[config.mk]
export PLATFORM = asap7
export DESIGN_NAME = pmod_wave_sequencer_flat
export DESIGN_NICKNAME = d
export VERILOG_FILES = /design/src/rtl/pmod_wave_sequencer_if.sv /design/src/rtl/pmod_wave_sequencer.sv /design/src/flat_wrapper.sv
export SDC_FILE = /design/constraint.sdc
export NUM_CORES = 1
export LEC_CHECK = 0
export ABC_AREA = 0
export BUFFER_PORTS_ARGS = -buffer_cell BUFx2_ASAP7_75t_R
export CAP_MARGIN = 30
export CORE_MARGIN = 1
export CORE_UTILIZATION = 45
export CORNER = BC
export DETAILED_ROUTE_END_ITERATION = 7
export PLACE_DENSITY_LB_ADDON = 0.05
export SLEW_MARGIN = 20
export SYNTH_ARGS = -nofsm -noshare
export SYNTH_HDL_FRONTEND = slang
export SYNTH_SLANG_ARGS = --single-unit
[constraint.sdc]
# times in ps, capacitances in fF
create_clock -name clk -period 290 [get_ports clk]
set_input_delay 14.5 -clock clk [delete_from_list [all_inputs] [get_ports clk]]
set_output_delay 14.5 -clock clk [all_outputs]
set_load 0.5 [all_outputs]
[src/rtl/pmod_wave_sequencer_if.sv]
// pmod_wave_sequencer_if: step-table write port (valid/ready).
// master writes entries, slave (sequencer) accepts them.
interface pmod_wave_sequencer_if #(
  parameter int CH    = 8,
  parameter int CNT_W = 24,
  parameter int REP_W = 8,
  parameter int STEPS = 4
);
  localparam int SW = $clog2(STEPS);

  logic             cfg_valid;
  logic             cfg_ready;
  logic [SW-1:0]    cfg_addr;
  logic [CNT_W-1:0] cfg_last;
  logic [CNT_W-1:0] cfg_high;
  logic [CH-1:0]    cfg_mask;
  logic [REP_W-1:0] cfg_rep;

  modport master (
    output cfg_valid,
    output cfg_addr,
    output cfg_last,
    output cfg_high,
    output cfg_mask,
    output cfg_rep,
    input  cfg_ready
  );

  modport slave (
    input  cfg_valid,
    input  cfg_addr,
    input  cfg_last,
    input  cfg_high,
    input  cfg_mask,
    input  cfg_rep,
    output cfg_ready
  );
endinterface

[src/rtl/pmod_wave_sequencer.sv]
// pmod_wave_sequencer: step-table driven square waves on PMOD pins.
// Define WAVE_SEQ_LOOP_EN to wrap to step 0 instead of stopping.
module pmod_wave_sequencer #(
  parameter int CH    = 8,
  parameter int CNT_W = 24,
  parameter int REP_W = 8,
  parameter int STEPS = 4,
  localparam int SW   = $clog2(STEPS)
) (
  input  logic                 clk,
  input  logic                 rst_n,
  pmod_wave_sequencer_if.slave cfg,
  input  logic [SW-1:0]        last_step,
  input  logic                 start,
  input  logic                 stop,
  output logic                 busy,
  output logic [SW-1:0]        step,
  output logic                 done,
  output logic [CH-1:0]        pmod
);
  localparam logic [0:0] S_IDLE = 1'b0;
  localparam logic [0:0] S_RUN  = 1'b1;

  localparam logic [SW-1:0]    ONE_S = SW'(1);
  localparam logic [CNT_W-1:0] ONE_C = CNT_W'(1);
  localparam logic [REP_W-1:0] ONE_R = REP_W'(1);

  typedef struct packed {
    logic [CNT_W-1:0] last;
    logic [CNT_W-1:0] high;
    logic [CH-1:0]    mask;
    logic [REP_W-1:0] rep;
  } ent_t;

  logic [0:0]       state_q, state_d;
  ent_t             tbl_q [STEPS];
  ent_t             tbl_d [STEPS];
  ent_t             cur_q, cur_d;
  ent_t             wr_ent;
  logic [SW-1:0]    step_q, step_d;
  logic [SW-1:0]    ls_q, ls_d;
  logic [CNT_W-1:0] phase_q, phase_d;
  logic [REP_W-1:0] rep_q, rep_d;
  logic [CH-1:0]    pmod_q, pmod_d;
  logic             done_q, done_d;
  logic             idle;
  logic             pin_on;
  logic             wrap;
  logic             step_end;

  assign idle          = state_q == S_IDLE;
  assign cfg.cfg_ready = idle;
  assign busy          = state_q == S_RUN;
  assign step          = step_q;
  assign done          = done_q;
  assign pmod          = pmod_q;

  assign wr_ent = {cfg.cfg_last, cfg.cfg_high,
                   cfg.cfg_mask, cfg.cfg_rep};

  assign pin_on   = phase_q < cur_q.high;
  assign wrap     = phase_q == cur_q.last;
  assign step_end = wrap && (rep_q == cur_q.rep);

  always_comb begin
    tbl_d   = tbl_q;
    state_d = state_q;
    cur_d   = cur_q;
    step_d  = step_q;
    ls_d    = ls_q;
    phase_d = phase_q;
    rep_d   = rep_q;
    pmod_d  = '0;
    done_d  = 1'b0;

    // table write lands before the entry-0 load (write-through)
    if (idle && cfg.cfg_valid) tbl_d[cfg.cfg_addr] = wr_ent;

    unique case (1'b1)
      state_q == S_IDLE: begin
        if (start && !stop) begin
          state_d = S_RUN;
          ls_d    = last_step;
          cur_d   = tbl_d[0];
          step_d  = '0;
          phase_d = '0;
          rep_d   = '0;
        end
      end
      state_q == S_RUN: begin
        if (stop) begin
          state_d = S_IDLE;
        end else begin
          pmod_d = cur_q.mask & {CH{pin_on}};
          if (step_end) begin
            phase_d = '0;
            rep_d   = '0;
            if (step_q != ls_q) begin
              step_d = step_q + ONE_S;
              cur_d  = tbl_q[step_q + ONE_S];
            end else begin
              done_d = 1'b1;
`ifdef WAVE_SEQ_LOOP_EN
              step_d = '0;
              cur_d  = tbl_q[0];
`else
              state_d = S_IDLE;
`endif
            end
          end else if (wrap) begin
            phase_d = '0;
            rep_d   = rep_q + ONE_R;
          end else begin
            phase_d = phase_q + ONE_C;
          end
        end
      end
      default: state_d = S_IDLE;
    endcase
  end

  always_ff @(posedge clk or negedge rst_n) begin
    if (!rst_n) begin
      state_q <= S_IDLE;
      for (int i = 0; i < STEPS; i++) tbl_q[i] <= '0;
      cur_q   <= '0;
      step_q  <= '0;
      ls_q    <= '0;
      phase_q <= '0;
      rep_q   <= '0;
      pmod_q  <= '0;
      done_q  <= 1'b0;
    end else begin
      state_q <= state_d;
      tbl_q   <= tbl_d;
      cur_q   <= cur_d;
      step_q  <= step_d;
      ls_q    <= ls_d;
      phase_q <= phase_d;
      rep_q   <= rep_d;
      pmod_q  <= pmod_d;
      done_q  <= done_d;
    end
  end
endmodule

[src/flat_wrapper.sv]
// flat-port wrapper written by rule: the top's interface ports become plain ports
module pmod_wave_sequencer_flat 
#(
  parameter int CH    = 8,
  parameter int CNT_W = 24,
  parameter int REP_W = 8,
  parameter int STEPS = 4,
  localparam int SW   = $clog2(STEPS)
)
  (clk, rst_n, last_step, start, stop, busy, step, done, pmod, cfg_cfg_valid, cfg_cfg_addr, cfg_cfg_last, cfg_cfg_high, cfg_cfg_mask, cfg_cfg_rep, cfg_cfg_ready);
  pmod_wave_sequencer_if #(.CH(CH), .CNT_W(CNT_W), .REP_W(REP_W), .STEPS(STEPS)) cfg_i ();
  input  logic clk;
  input  logic rst_n;
  input  logic [SW-1:0] last_step;
  input  logic start;
  input  logic stop;
  output logic busy;
  output logic [SW-1:0] step;
  output logic done;
  output logic [CH-1:0] pmod;
  input wire logic [$bits(cfg_i.cfg_valid)-1:0] cfg_cfg_valid;
  input wire logic [$bits(cfg_i.cfg_addr)-1:0] cfg_cfg_addr;
  input wire logic [$bits(cfg_i.cfg_last)-1:0] cfg_cfg_last;
  input wire logic [$bits(cfg_i.cfg_high)-1:0] cfg_cfg_high;
  input wire logic [$bits(cfg_i.cfg_mask)-1:0] cfg_cfg_mask;
  input wire logic [$bits(cfg_i.cfg_rep)-1:0] cfg_cfg_rep;
  output wire logic [$bits(cfg_i.cfg_ready)-1:0] cfg_cfg_ready;
  assign cfg_i.cfg_valid = cfg_cfg_valid;
  assign cfg_i.cfg_addr = cfg_cfg_addr;
  assign cfg_i.cfg_last = cfg_cfg_last;
  assign cfg_i.cfg_high = cfg_cfg_high;
  assign cfg_i.cfg_mask = cfg_cfg_mask;
  assign cfg_i.cfg_rep = cfg_cfg_rep;
  assign cfg_cfg_ready = cfg_i.cfg_ready;
  pmod_wave_sequencer #(.CH(CH), .CNT_W(CNT_W), .REP_W(REP_W), .STEPS(STEPS)) u_core (.clk(clk), .rst_n(rst_n), .cfg(cfg_i), .last_step(last_step), .start(start), .stop(stop), .busy(busy), .step(step), .done(done), .pmod(pmod));
endmodule
==> results of run 1 <==
## per-layer routing
layer | GRT usage, % | part of all wire (%)
M6 | 0 | 0
M5 | 1.38 | 1.6
M4 | 1.52 | 8.1
M7 | 0 | 0
M3 | 22.8 | 49
M2 | 28.3 | 41
## placed cells by master (no fill, tap or decap), types with 72 or more instances in the layout
cell / n
AND2x2: 75
NOR2x1: 134
OR3x1: 89
TIEHIx1: 366
OA21x2: 72
OA211x2: 192
NAND2x1: 204
DFFASRHQNx1: 366
INVx1: 226
AO21x1: 222
BUFx2: 436
## power by group through the flow
stage / Clock (uW) / Combinational [uW] / Sequential [uW]
2_1_floorplan: 0 / 1230 / 2370
3_3_place_gp: 0 / 1400 / 2410
3_5_place_dp: 0 / 1410 / 2410
4_1_cts: 1590 / 1580 / 2380
5_1_grt: 1640 / 1670 / 2400
6_report: 1570 / 1600 / 2380
## cell type report
| type | instances | area, um^2 | share of cell area, % |
|---|---|---|---|
| Clock buffer | 35 | 8.81 | 2.53 |
| Clock inverter | 5 | 0.758 | 0.218 |
| Inverter | 227 | 9.94 | 2.86 |
| Multi-Input combinational cell | 1232 | 125 | 36.0 |
| Sequential cell | 366 | 139 | 39.9 |
| Tap cell | 233 | 6.79 | 1.96 |
| Tie cell | 366 | 16.0 | 4.61 |
| Timing Repair Buffer | 522 | 41.4 | 11.9 |
## final timing paths
path / endpoint / slack [ps] / cells after the start
min in group asynchronous: u_core.tbl_q[19] / 2 / 5
worst min-delay path: u_core.busy / 2 / 5
worst max register to register: u_core.cur_q[17] / 3 / 7
max in group asynchronous: u_core.cur_q[38] / 227 / 5
worst max-delay path: u_core.cur_q[17] / 3 / 7
worst min register to register: u_core.pmod[5] / 40 / 2
## registers in the layout, indices dropped and copies added (netlist names)
signal and count:
u_core.busy 1, u_core.step 2, u_core.done 1, u_core.phase_q 24, u_core.tbl_q 256, u_core.pmod 8, u_core.cur_q 64, u_core.ls_q 2
u_core.rep_q 8
## through the flow
| step | setup WS [ps] | power (uW) | instances | utilization, % |
|---|---|---|---|---|
| global placement | 30.3 | 3820 | 2594 | 49.4 |
| finish | 2.87 | 5550 | 2986 | 55.0 |
| detailed placement | 29.8 | 3830 | 2594 | 49.4 |
| CTS | 21.0 | 5550 | 2983 | 55.0 |
| floorplan | 45.0 | 3600 | 2347 | - |
| global route | 0.643 | 5710 | 2986 | 55.0 |
## kinds of logic (layout without fill, tap and decap cells)
kind of cell	Yosys count	after routing	synth area share, %
simple gates	587	587	18.2
fa+ha+maj	2	2	0.0916
xor+xnor	52	52	2.93
flops	366	366	48.4
buf+inv	383	789	8.01
other cells	1	366	0.0153
compound gates	591	591	22.3
## repair_timing
item	4_1_cts	5_1_grt
setup buffers	0	3
hold buffers	349	0
endpoints found under the setup margin	0	9
endpoints found under the hold margin	402	0
## worst max-delay path, delay by kind of cell (launching register included)
family | cells | cell delay [ps]
AOI/OAI and AO/OA | 2 | 55
xor gates and xnor gates | 1 | 27
buffers and inverters | 1 | 18
DFF | 1 | 54
and+or+nand+nor | 3 | 90
==> results.txt, run 1 <==
Mapped Area: 287 um^2
Vias in the first global route: 18,900
Max Root-Sink Buffers: 3
Max Transition Viols Final: 0
Overflow after GRT: 0
Port bufs: 85
Power per Cell Area: 16,000 mW/mm^2
Die Ht: 27.2 um
Clock power frac: 28.4%
Setup CP Type: reg -> reg
HP Class: in -> reg
Routed wl M4: 558 um
CP max-delay cell: DFFASRHQNx1
Detail Route Antenna Nets: 0
CTS Root Cell: BUFx8
Worst-margin pin slew: 164 ps
Yosys cell types: 41
Hold violation count in the final report: 0
Switching share of power: 30.2%
Share of the synthesized area in the top cell type: 48.4%
Top cells by area, synth: DFFASRHQNx1 (48%), OA211x2 (7.8%), AO21x1 (6.8%)
Max H-tree Level: 1
Routed WL per cell: 2.31 um
CP arrival: 351 ps
Element type at the critical path end: flop
Relative slew slack: 48.7%
Synth cell count leaders: DFFASRHQNx1 (366), INVx1 (227), AO21x1 (222), NAND2x1 (204), OA211x2 (192)
CP peak stage delay: 54 ps
Drc violations: 0
Die W: 27.2 um
DR vias: 21,400
Cts bufs inserted: 22
Share of post-route cells with drive strength above 1: 37.6%
Max Cap Viol: 0
Tcrit/Tclk final: 99.0%
Crit-path max FO: 49
Placed Instance Area: 312 um^2
Peak VDD IR: 5.90 mV
Status: completed
CP Launch Point: u_core.phase_q[16]
First-pass GRT wire length: 10,500 um
Comb power frac: 28.8%
DRT Pass-1 Iters: 4
Fill count: 3,372
Worst EP required: 354 ps
Final HPWL DP: 4510 um
CP Launch Type: flop
ANT cells: 0
P&R area growth vs syn: 21.3%
Clock transition at path regs: 15 ps
CTS tree: built
NetSw: 1670 uW
Worst-Skew Late Latency: 72 ps
RR Startpoint: u_core.phase_q[16]
Ys Warns: 1
Clock sink count: 366
Synth Register Bits: 366
Final RePlAce weighted congestion: 0.564
DRT iter0 DRCs: 489
Top-count cell post-synth: DFFASRHQNx1
GR Util All Layers: 11.1%
CP Cell Sequence: XOR2x2, OR4x1, OR2x2, OR4x2, AO21x2, BUFx6f, AO22x2
WL M2: 2810 um
Via-to-Cell Ratio: 7.16
Layout Skew: 8.20 ps
Seq/Total Area, Yosys: 48.4%
Asr flop ratio synth: 100%
Total Negative Setup Slacks: 0 ps
Final setup fails: 0
Unrepaired setup endpoints after global routing: false
Routed WL: 6900 um
Yosys top cell by area: DFFASRHQNx1
Leakage: 0.175 uW
Avg Inst Size Synth: 0.145 um^2
Pin count of the biggest net entering global routing: 74
Core area: 632 um^2
IO Count: 86
Final Cell Area: 348 um^2
Main synth FF type: DFFASRHQNx1
Detail Route M3 WL: 3410 um
Final min period: 287 ps
Hold_ws: 2.36 ps
Initial Util: 45.3%
Mapped Cells: 1,982
# rows: 93
Sequential share of power: 42.8%
Hold path startpoint: stop
P_int: 3870 uW
Die area: 742 um^2
Peak Freq: 3.48 GHz
Nets: 2,810
(Power assumes the default switching activity.)
==> run 2, diff against run 1 <==
- BUFFER_PORTS_ARGS: -buffer_cell BUFx2_ASAP7_75t_R -> default
- DONT_BUFFER_PORTS: default -> 1
==> run 2 against run 1 <==
- worst setup slack better by 3.0 ps
- critical endpoint is now u_core.cur_q[21]
- global-route usage grew 0.14 points
- worst hold slack got worse by 0.072 ps
- die area unchanged
- via count grew 1.1%
- final cell count increased by 0.74%
- critical path type unchanged
- combinational power increased by 4%
- highest routed layer unchanged
- first-iteration DRC count grew 24%
- register-to-register slack improved by 3 ps
==> results.txt, run 2 (synthesized netlist as in run 1, its figures left out) <==
Die Ht: 27.2 um (unchanged)
M2 Use GR: 28.2% (was 28.3%)
Commonest non-fill, non-tap cell in the layout: BUFx2 (unchanged)
Clock sink count: 366 (unchanged)
First-pass GRT wire length: 10,700 um (was 10,500 um)
# rows: 93 (unchanged)
Peak VDD IR: 5.37 mV (was 5.90 mV)
Clock transition at path regs: 14 ps (was 15 ps)
Cts bufs inserted: 21 (was 22)
Overflow after GRT: 0 (unchanged)
Grt M3 use: 23.5% (was 22.8%)
Hold buffers post-CTS: 478 (was 349)
Max Cap Viol: 0 (unchanged)
Initial Util: 45.3% (unchanged)
IO Count: 86 (unchanged)
Detail Route Antenna Nets: 0 (unchanged)
P_int: 3820 uW (was 3870 uW)
GR Util All Layers: 11.2% (was 11.1%)
Pin count of the biggest net entering global routing: 89 (was 74)
Sequential share of power: 43.3% (was 42.8%)
Unrepaired setup endpoints after global routing: false (unchanged)
Most frequent cells in the layout: BUFx2 (481), DFFASRHQNx1 (366), TIEHIx1 (366), INVx1 (226), AO21x1 (222) (was BUFx2 (436), DFFASRHQNx1 (366), TIEHIx1 (366), INVx1 (226), AO21x1 (222))
Nets: 2,835 (was 2,810)
CP arrival: 344 ps (was 351 ps)
Leakage: 0.174 uW (was 0.175 uW)
Hold_ws: 2.29 ps (was 2.36 ps)
Biggest regs: u_core.tbl_q: 256 flops, u_core.cur_q: 64 flops, u_core.phase_q: 24 flops (unchanged)
Worst EP required: 350 ps (was 354 ps)
Power per Cell Area: 15,800 mW/mm^2 (was 16,000 mW/mm^2)
Most used routing layer: M2 (unchanged)
Vias in the first global route: 19,700 (was 18,900)
CP Launch Type: flop (unchanged)
HP Class: in -> async (was in -> reg)
Port bufs: 0 (was 85)
Post-route insts no fill: 3,008 (was 2,986)
Via-to-Cell Ratio: 7.19 (was 7.16)
Routed WL per cell: 2.32 um (was 2.31 um)
Fill count: 3,357 (was 3,372)
Crit-path max FO: 44 (was 49)
Status: completed (unchanged)
DRT Pass-1 Iters: 4 (unchanged)
Max Transition Viols Final: 0 (unchanged)
Most flops, register: u_core.tbl_q (unchanged)
Final min period: 284 ps (was 287 ps)
Relative slew slack: 33.1% (was 48.7%)
End-of-flow core utilization: 55.1% (was 55.0%)
Total Negative Setup Slacks: 0 ps (unchanged)
CTS tree: built (unchanged)
Drc violations: 0 (unchanged)
Dpl ws: 27.5 ps (was 29.8 ps)
DRT iter0 DRCs: 605 (was 489)
Final setup fails: 0 (unchanged)
Core area: 632 um^2 (unchanged)
DR vias: 21,600 (was 21,400)
Final HPWL DP: 4360 um (was 4510 um)
P&R area growth vs syn: 21.6% (was 21.3%)
NetSw: 1680 uW (was 1670 uW)
Final WS setup: 5.82 ps (was 2.87 ps)
ANT cells: 0 (unchanged)
Register area: 139 um^2 (unchanged)
Clock power frac: 26.3% (was 28.4%)
M4 Resource Use GR: 1.57% (was 1.52%)
Comb power frac: 30.4% (was 28.8%)
Hold violation count in the final report: 0 (unchanged)
Layout Skew: 8.83 ps (was 8.20 ps)
Die area: 742 um^2 (unchanged)
Setup CP Type: reg -> reg (unchanged)
Tcrit/Tclk final: 98.0% (was 99.0%)
Routed WL: 6970 um (was 6900 um)
Switching share of power: 30.5% (was 30.2%)
Max H-tree Level: 1 (unchanged)
Max Root-Sink Buffers: 3 (unchanged)
Share of post-route cells with drive strength above 1: 38.1% (was 37.6%)
Die W: 27.2 um (unchanged)
Worst-Skew Late Latency: 71 ps (was 72 ps)
Post-CTS Setup Bufs: 0 (unchanged)
Final RePlAce weighted congestion: 0.556 (was 0.564)
CTS Root Cell: BUFx8 (unchanged)
Max reg flops: 256 (unchanged)
Area of the multi-input gates: 125 um^2 (unchanged)
Element type at the critical path end: flop (unchanged)
Peak Freq: 3.52 GHz (was 3.48 GHz)
Placed Cells incl. Taps: 2,494 (was 2,594)
Worst-margin pin slew: 214 ps (was 164 ps)
run 2: cell types whose count changed in the layout (fill, tap and decap cells not counted), sizes merged:
cell,previous run,this run
BUF,557,578
INV,231,232
run 2: per-stage QoR:
| step | power, uW | area, um^2 |
|---|---|---|
| floorplan | 3600 | 302 |
| global placement | 3780 | 305 |
| detailed placement | 3780 | 305 |
| CTS | 5500 | 348 |
| global route | 5670 | 348 |
| finish | 5500 | 348 |
run 2: final timing paths:
check                           cells after the start         startpoint  slack [ps]                 to
min in group clk                                    3    cfg_cfg_addr[1]           6   u_core.tbl_q[98]
max in group asynchronous                           5              rst_n         211   u_core.tbl_q[20]
worst max-delay path                                7  u_core.phase_q[5]           6   u_core.cur_q[21]
worst min register to register                      1  u_core.tbl_q[230]          39  u_core.tbl_q[230]
worst max register to register                      7  u_core.phase_q[5]           6   u_core.cur_q[21]
worst min-delay path                                5              rst_n           2  u_core.tbl_q[164]
run 2: power by group through the flow:
stage               Sequential, uW  Combinational (uW)  Clock [uW]
floorplan                     2370                1230           0
global placement              2410                1360           0
detailed placement            2410                1370           0
CTS                           2380                1660        1460
global route                  2400                1750        1520
finish                        2380                1670        1450
run 2: cell type report:
type / instances / area share (%)
clock buffers: 30 / 2.19
clock inverters: 6 / 0.226
inverters: 227 / 2.86
multi-input cells: 1232 / 35.9
flip-flops and latches: 366 / 39.8
well taps: 233 / 1.95
tie cells: 366 / 4.60
repair buffers: 548 / 12.4
run 2: worst max-delay path: stages (launching register included):
cell         delay, ps
DFFASRHQNx1         61
XOR2x2              27
OR4x1               28
OR2x2               23
OR4x2               37
AO21x2              23
BUFx6f              19
AO22x2              30
run 2: routing by layer:
metal / part of all wire, % / vias up / wire [um]
M1: - / 7867 / -
M2: 40 / 12500 / 2820
M3: 50 / 1116 / 3480
M4: 8.2 / 89 / 574
M5: 1.4 / 0 / 99
M6: 0 / 0 / 0
M7: 0 / - / 0
==> run 3, diff against run 2 <==
==> constraint.sdc (replaced) <==
# times in ps, capacitances in fF
create_clock -name clk -period 290 [get_ports clk]
set_input_delay 0 -clock clk [delete_from_list [all_inputs] [get_ports clk]]
set_output_delay 0 -clock clk [all_outputs]
set_load 0.5 [all_outputs]
==> run 3 against run 2 <==
- worst setup slack got worse by 0.36 ps
- global-route usage about the same
- cell area increased by 1.9%
- die area unchanged
- via count is 0.87% higher
- sequential cell count stayed put
- critical endpoint is now u_core.cur_q[48]
- highest routed layer unchanged
==> results.txt, run 3 (synthesized netlist as in run 1, its figures left out) <==
Power per Cell Area: 15,700 mW/mm^2 (was 15,800 mW/mm^2)
Final setup fails: 0 (unchanged)
Most flops, register: u_core.tbl_q (unchanged)
Cts bufs inserted: 21 (unchanged)
Hold violation count in the final report: 0 (unchanged)
Die Ht: 27.2 um (unchanged)
RR Startpoint: u_core.busy (was u_core.phase_q[5])
Die area: 742 um^2 (unchanged)
Worst-Skew Late Latency: 70 ps (was 71 ps)
CP arrival: 336 ps (was 344 ps)
Unrepaired setup endpoints after global routing: false (unchanged)
Routed WL: 7020 um (was 6970 um)
Tcrit/Tclk final: 98.1% (was 98.0%)
Layout Skew: 8.12 ps (was 8.83 ps)
Final RePlAce weighted congestion: 0.557 (was 0.556)
DR vias: 21,800 (was 21,600)
CP Launch Point: u_core.busy (was u_core.phase_q[5])
Commonest non-fill, non-tap cell in the layout: BUFx2 (unchanged)
Detail Route Antenna Nets: 0 (unchanged)
Max Cap Viol: 0 (unchanged)
Pin count of the biggest net entering global routing: 89 (unchanged)
GR Util All Layers: 11.2% (about the same)
Biggest regs: u_core.tbl_q: 256 flops, u_core.cur_q: 64 flops, u_core.phase_q: 24 flops (unchanged)
Max reg flops: 256 (unchanged)
Final min period: 285 ps (was 284 ps)
Overflow after GRT: 0 (unchanged)
Via-to-Cell Ratio: 7.06 (was 7.19)
DRT iter0 DRCs: 499 (was 605)
Max H-tree Level: 1 (unchanged)
Max Transition Viols Final: 0 (unchanged)
Reg2reg path depth: 8 (was 7)
Clock transition at path regs: 14 ps (about the same)
CTS Root Cell: BUFx8 (unchanged)
Element type at the critical path end: flop (unchanged)
IO Count: 86 (unchanged)
ANT cells: 0 (unchanged)
Drc violations: 0 (unchanged)
DRT Pass-1 Iters: 4 (unchanged)
Routed WL per cell: 2.27 um (was 2.32 um)
CP Launch Type: flop (unchanged)
Clock sink count: 366 (unchanged)
CTS tree: built (unchanged)
Most frequent cells in the layout: BUFx2 (560), DFFASRHQNx1 (366), TIEHIx1 (366), INVx1 (226), AO21x1 (222) (was BUFx2 (481), DFFASRHQNx1 (366), TIEHIx1 (366), INVx1 (226), AO21x1 (222))
Post-CTS Resized: 0
First-pass GRT wire length: 10,700 um (about the same)
Share of post-route cells with drive strength above 1: 39.8% (was 38.1%)
Worst EP required: 341 ps (was 350 ps)
Vias in the first global route: 19,800 (was 19,700)
Peak Freq: 3.51 GHz (was 3.52 GHz)
Initial Util: 45.3% (unchanged)
Max Root-Sink Buffers: 3 (unchanged)
Final Cell Area: 355 um^2 (was 348 um^2)
Setup CP Type: reg -> reg (unchanged)
Nets: 2,916 (was 2,835)
P&R area growth vs syn: 23.8% (was 21.6%)
Total Negative Setup Slacks: 0 ps (unchanged)
Final HPWL DP: 4360 um (about the same)
Port bufs: 0 (unchanged)
Status: completed (unchanged)
Reg-to-reg setup timing slack: 5 ps (was 6 ps)
Peak VDD IR: 7.04 mV (was 5.37 mV)
Worst-margin pin slew: 207 ps (was 214 ps)
Relative slew slack: 35.3% (was 33.1%)
Core area: 632 um^2 (unchanged)
Worst Setup EP: u_core.cur_q[48] (was u_core.cur_q[21])
Leakage: 0.178 uW (was 0.174 uW)
Crit-path max FO: 30 (was 44)
HP Class: in -> reg (was in -> async)
# rows: 93 (unchanged)
Placed Instance Area: 305 um^2 (about the same)
Die W: 27.2 um (unchanged)
Crit Reg-Reg Endpoint: u_core.cur_q[48] (was u_core.cur_q[21])
==> run 3: cell count changes in the layout (fill, tap and decap cells not counted), sizes merged <==
cell  change
BUF      +83
INV       -2
==> run 3: how the worst min path moves through the flow <==
| stage | from | endpoint | cells past startpoint |
|---|---|---|---|
| 2_1_floorplan | rst_n | u_core.busy | 0 |
| 3_3_place_gp | cfg_cfg_last[14] | u_core.tbl_q[182] | 1 |
| 3_5_place_dp | cfg_cfg_last[9] | u_core.tbl_q[177] | 1 |
| 4_1_cts | last_step[1] | u_core.ls_q[1] | 3 |
| 5_1_grt | start | u_core.busy | 7 |
| 6_report | start | u_core.busy | 7 |
==> run 3: what timing repair did <==
| item | in CTS | in global routing |
|---|---|---|
| endpoints found under the hold margin | 669 | 97 |
| hold buffers | 509 | 48 |
| setup buffers | 0 | 0 |
==> run 3: layer usage <==
metal / track usage [%] / up-vias / wire, um
M7: 0 / - / 0
M6: 0 / 0 / 0
M5: 1.15 / 0 / 96
M4: 1.70 / 96 / 605
M3: 23.6 / 1168 / 3530
M2: 28.2 / 12500 / 2790
M1: - / 8031 / -
==> run 3: area by class of cell <==
type,count,area [um^2]
fill,3400,277
sequential,366,139
multi-input combinational,1232,125
timing repair buffer,629,49.5
tie,366,16.0
inverter,227,9.94
clock buffer,32,8.09
tap,233,6.79
clock inverter,4,0.598
==> run 3: critical path: stages (launching register included) <==
cell and delay, ps:
DFFASRHQNx1 48, NAND2x1 13, OR3x4 34, BUFx2 47
BUFx6f 35, NAND2x1 15, OA21x2 18, OA211x2 21
AO22x2 16
==> run 3: through the flow <==
stage,total power [uW],hold WS (ps),instances,setup WS [ps],utilization (%)
final,5560,3.40,3089,5.46,56.1
after global routing,5720,2.30,3089,0.241,56.1
after CTS,5540,-46.9,3039,10.5,55.5
after detailed placement,3780,3.31,2494,28.0,48.2
after global placement,3770,3.28,2494,31.1,48.2
after floorplan,3600,-16.9,2347,45.0,-
==> run 3: report_power, final <==
group          leakage, uW  internal [uW]  switching (uW)
clock              0.00821            785             691
sequential          0.0421           2090             288
combinational        0.128           1010             695
total                0.178           3880            1670
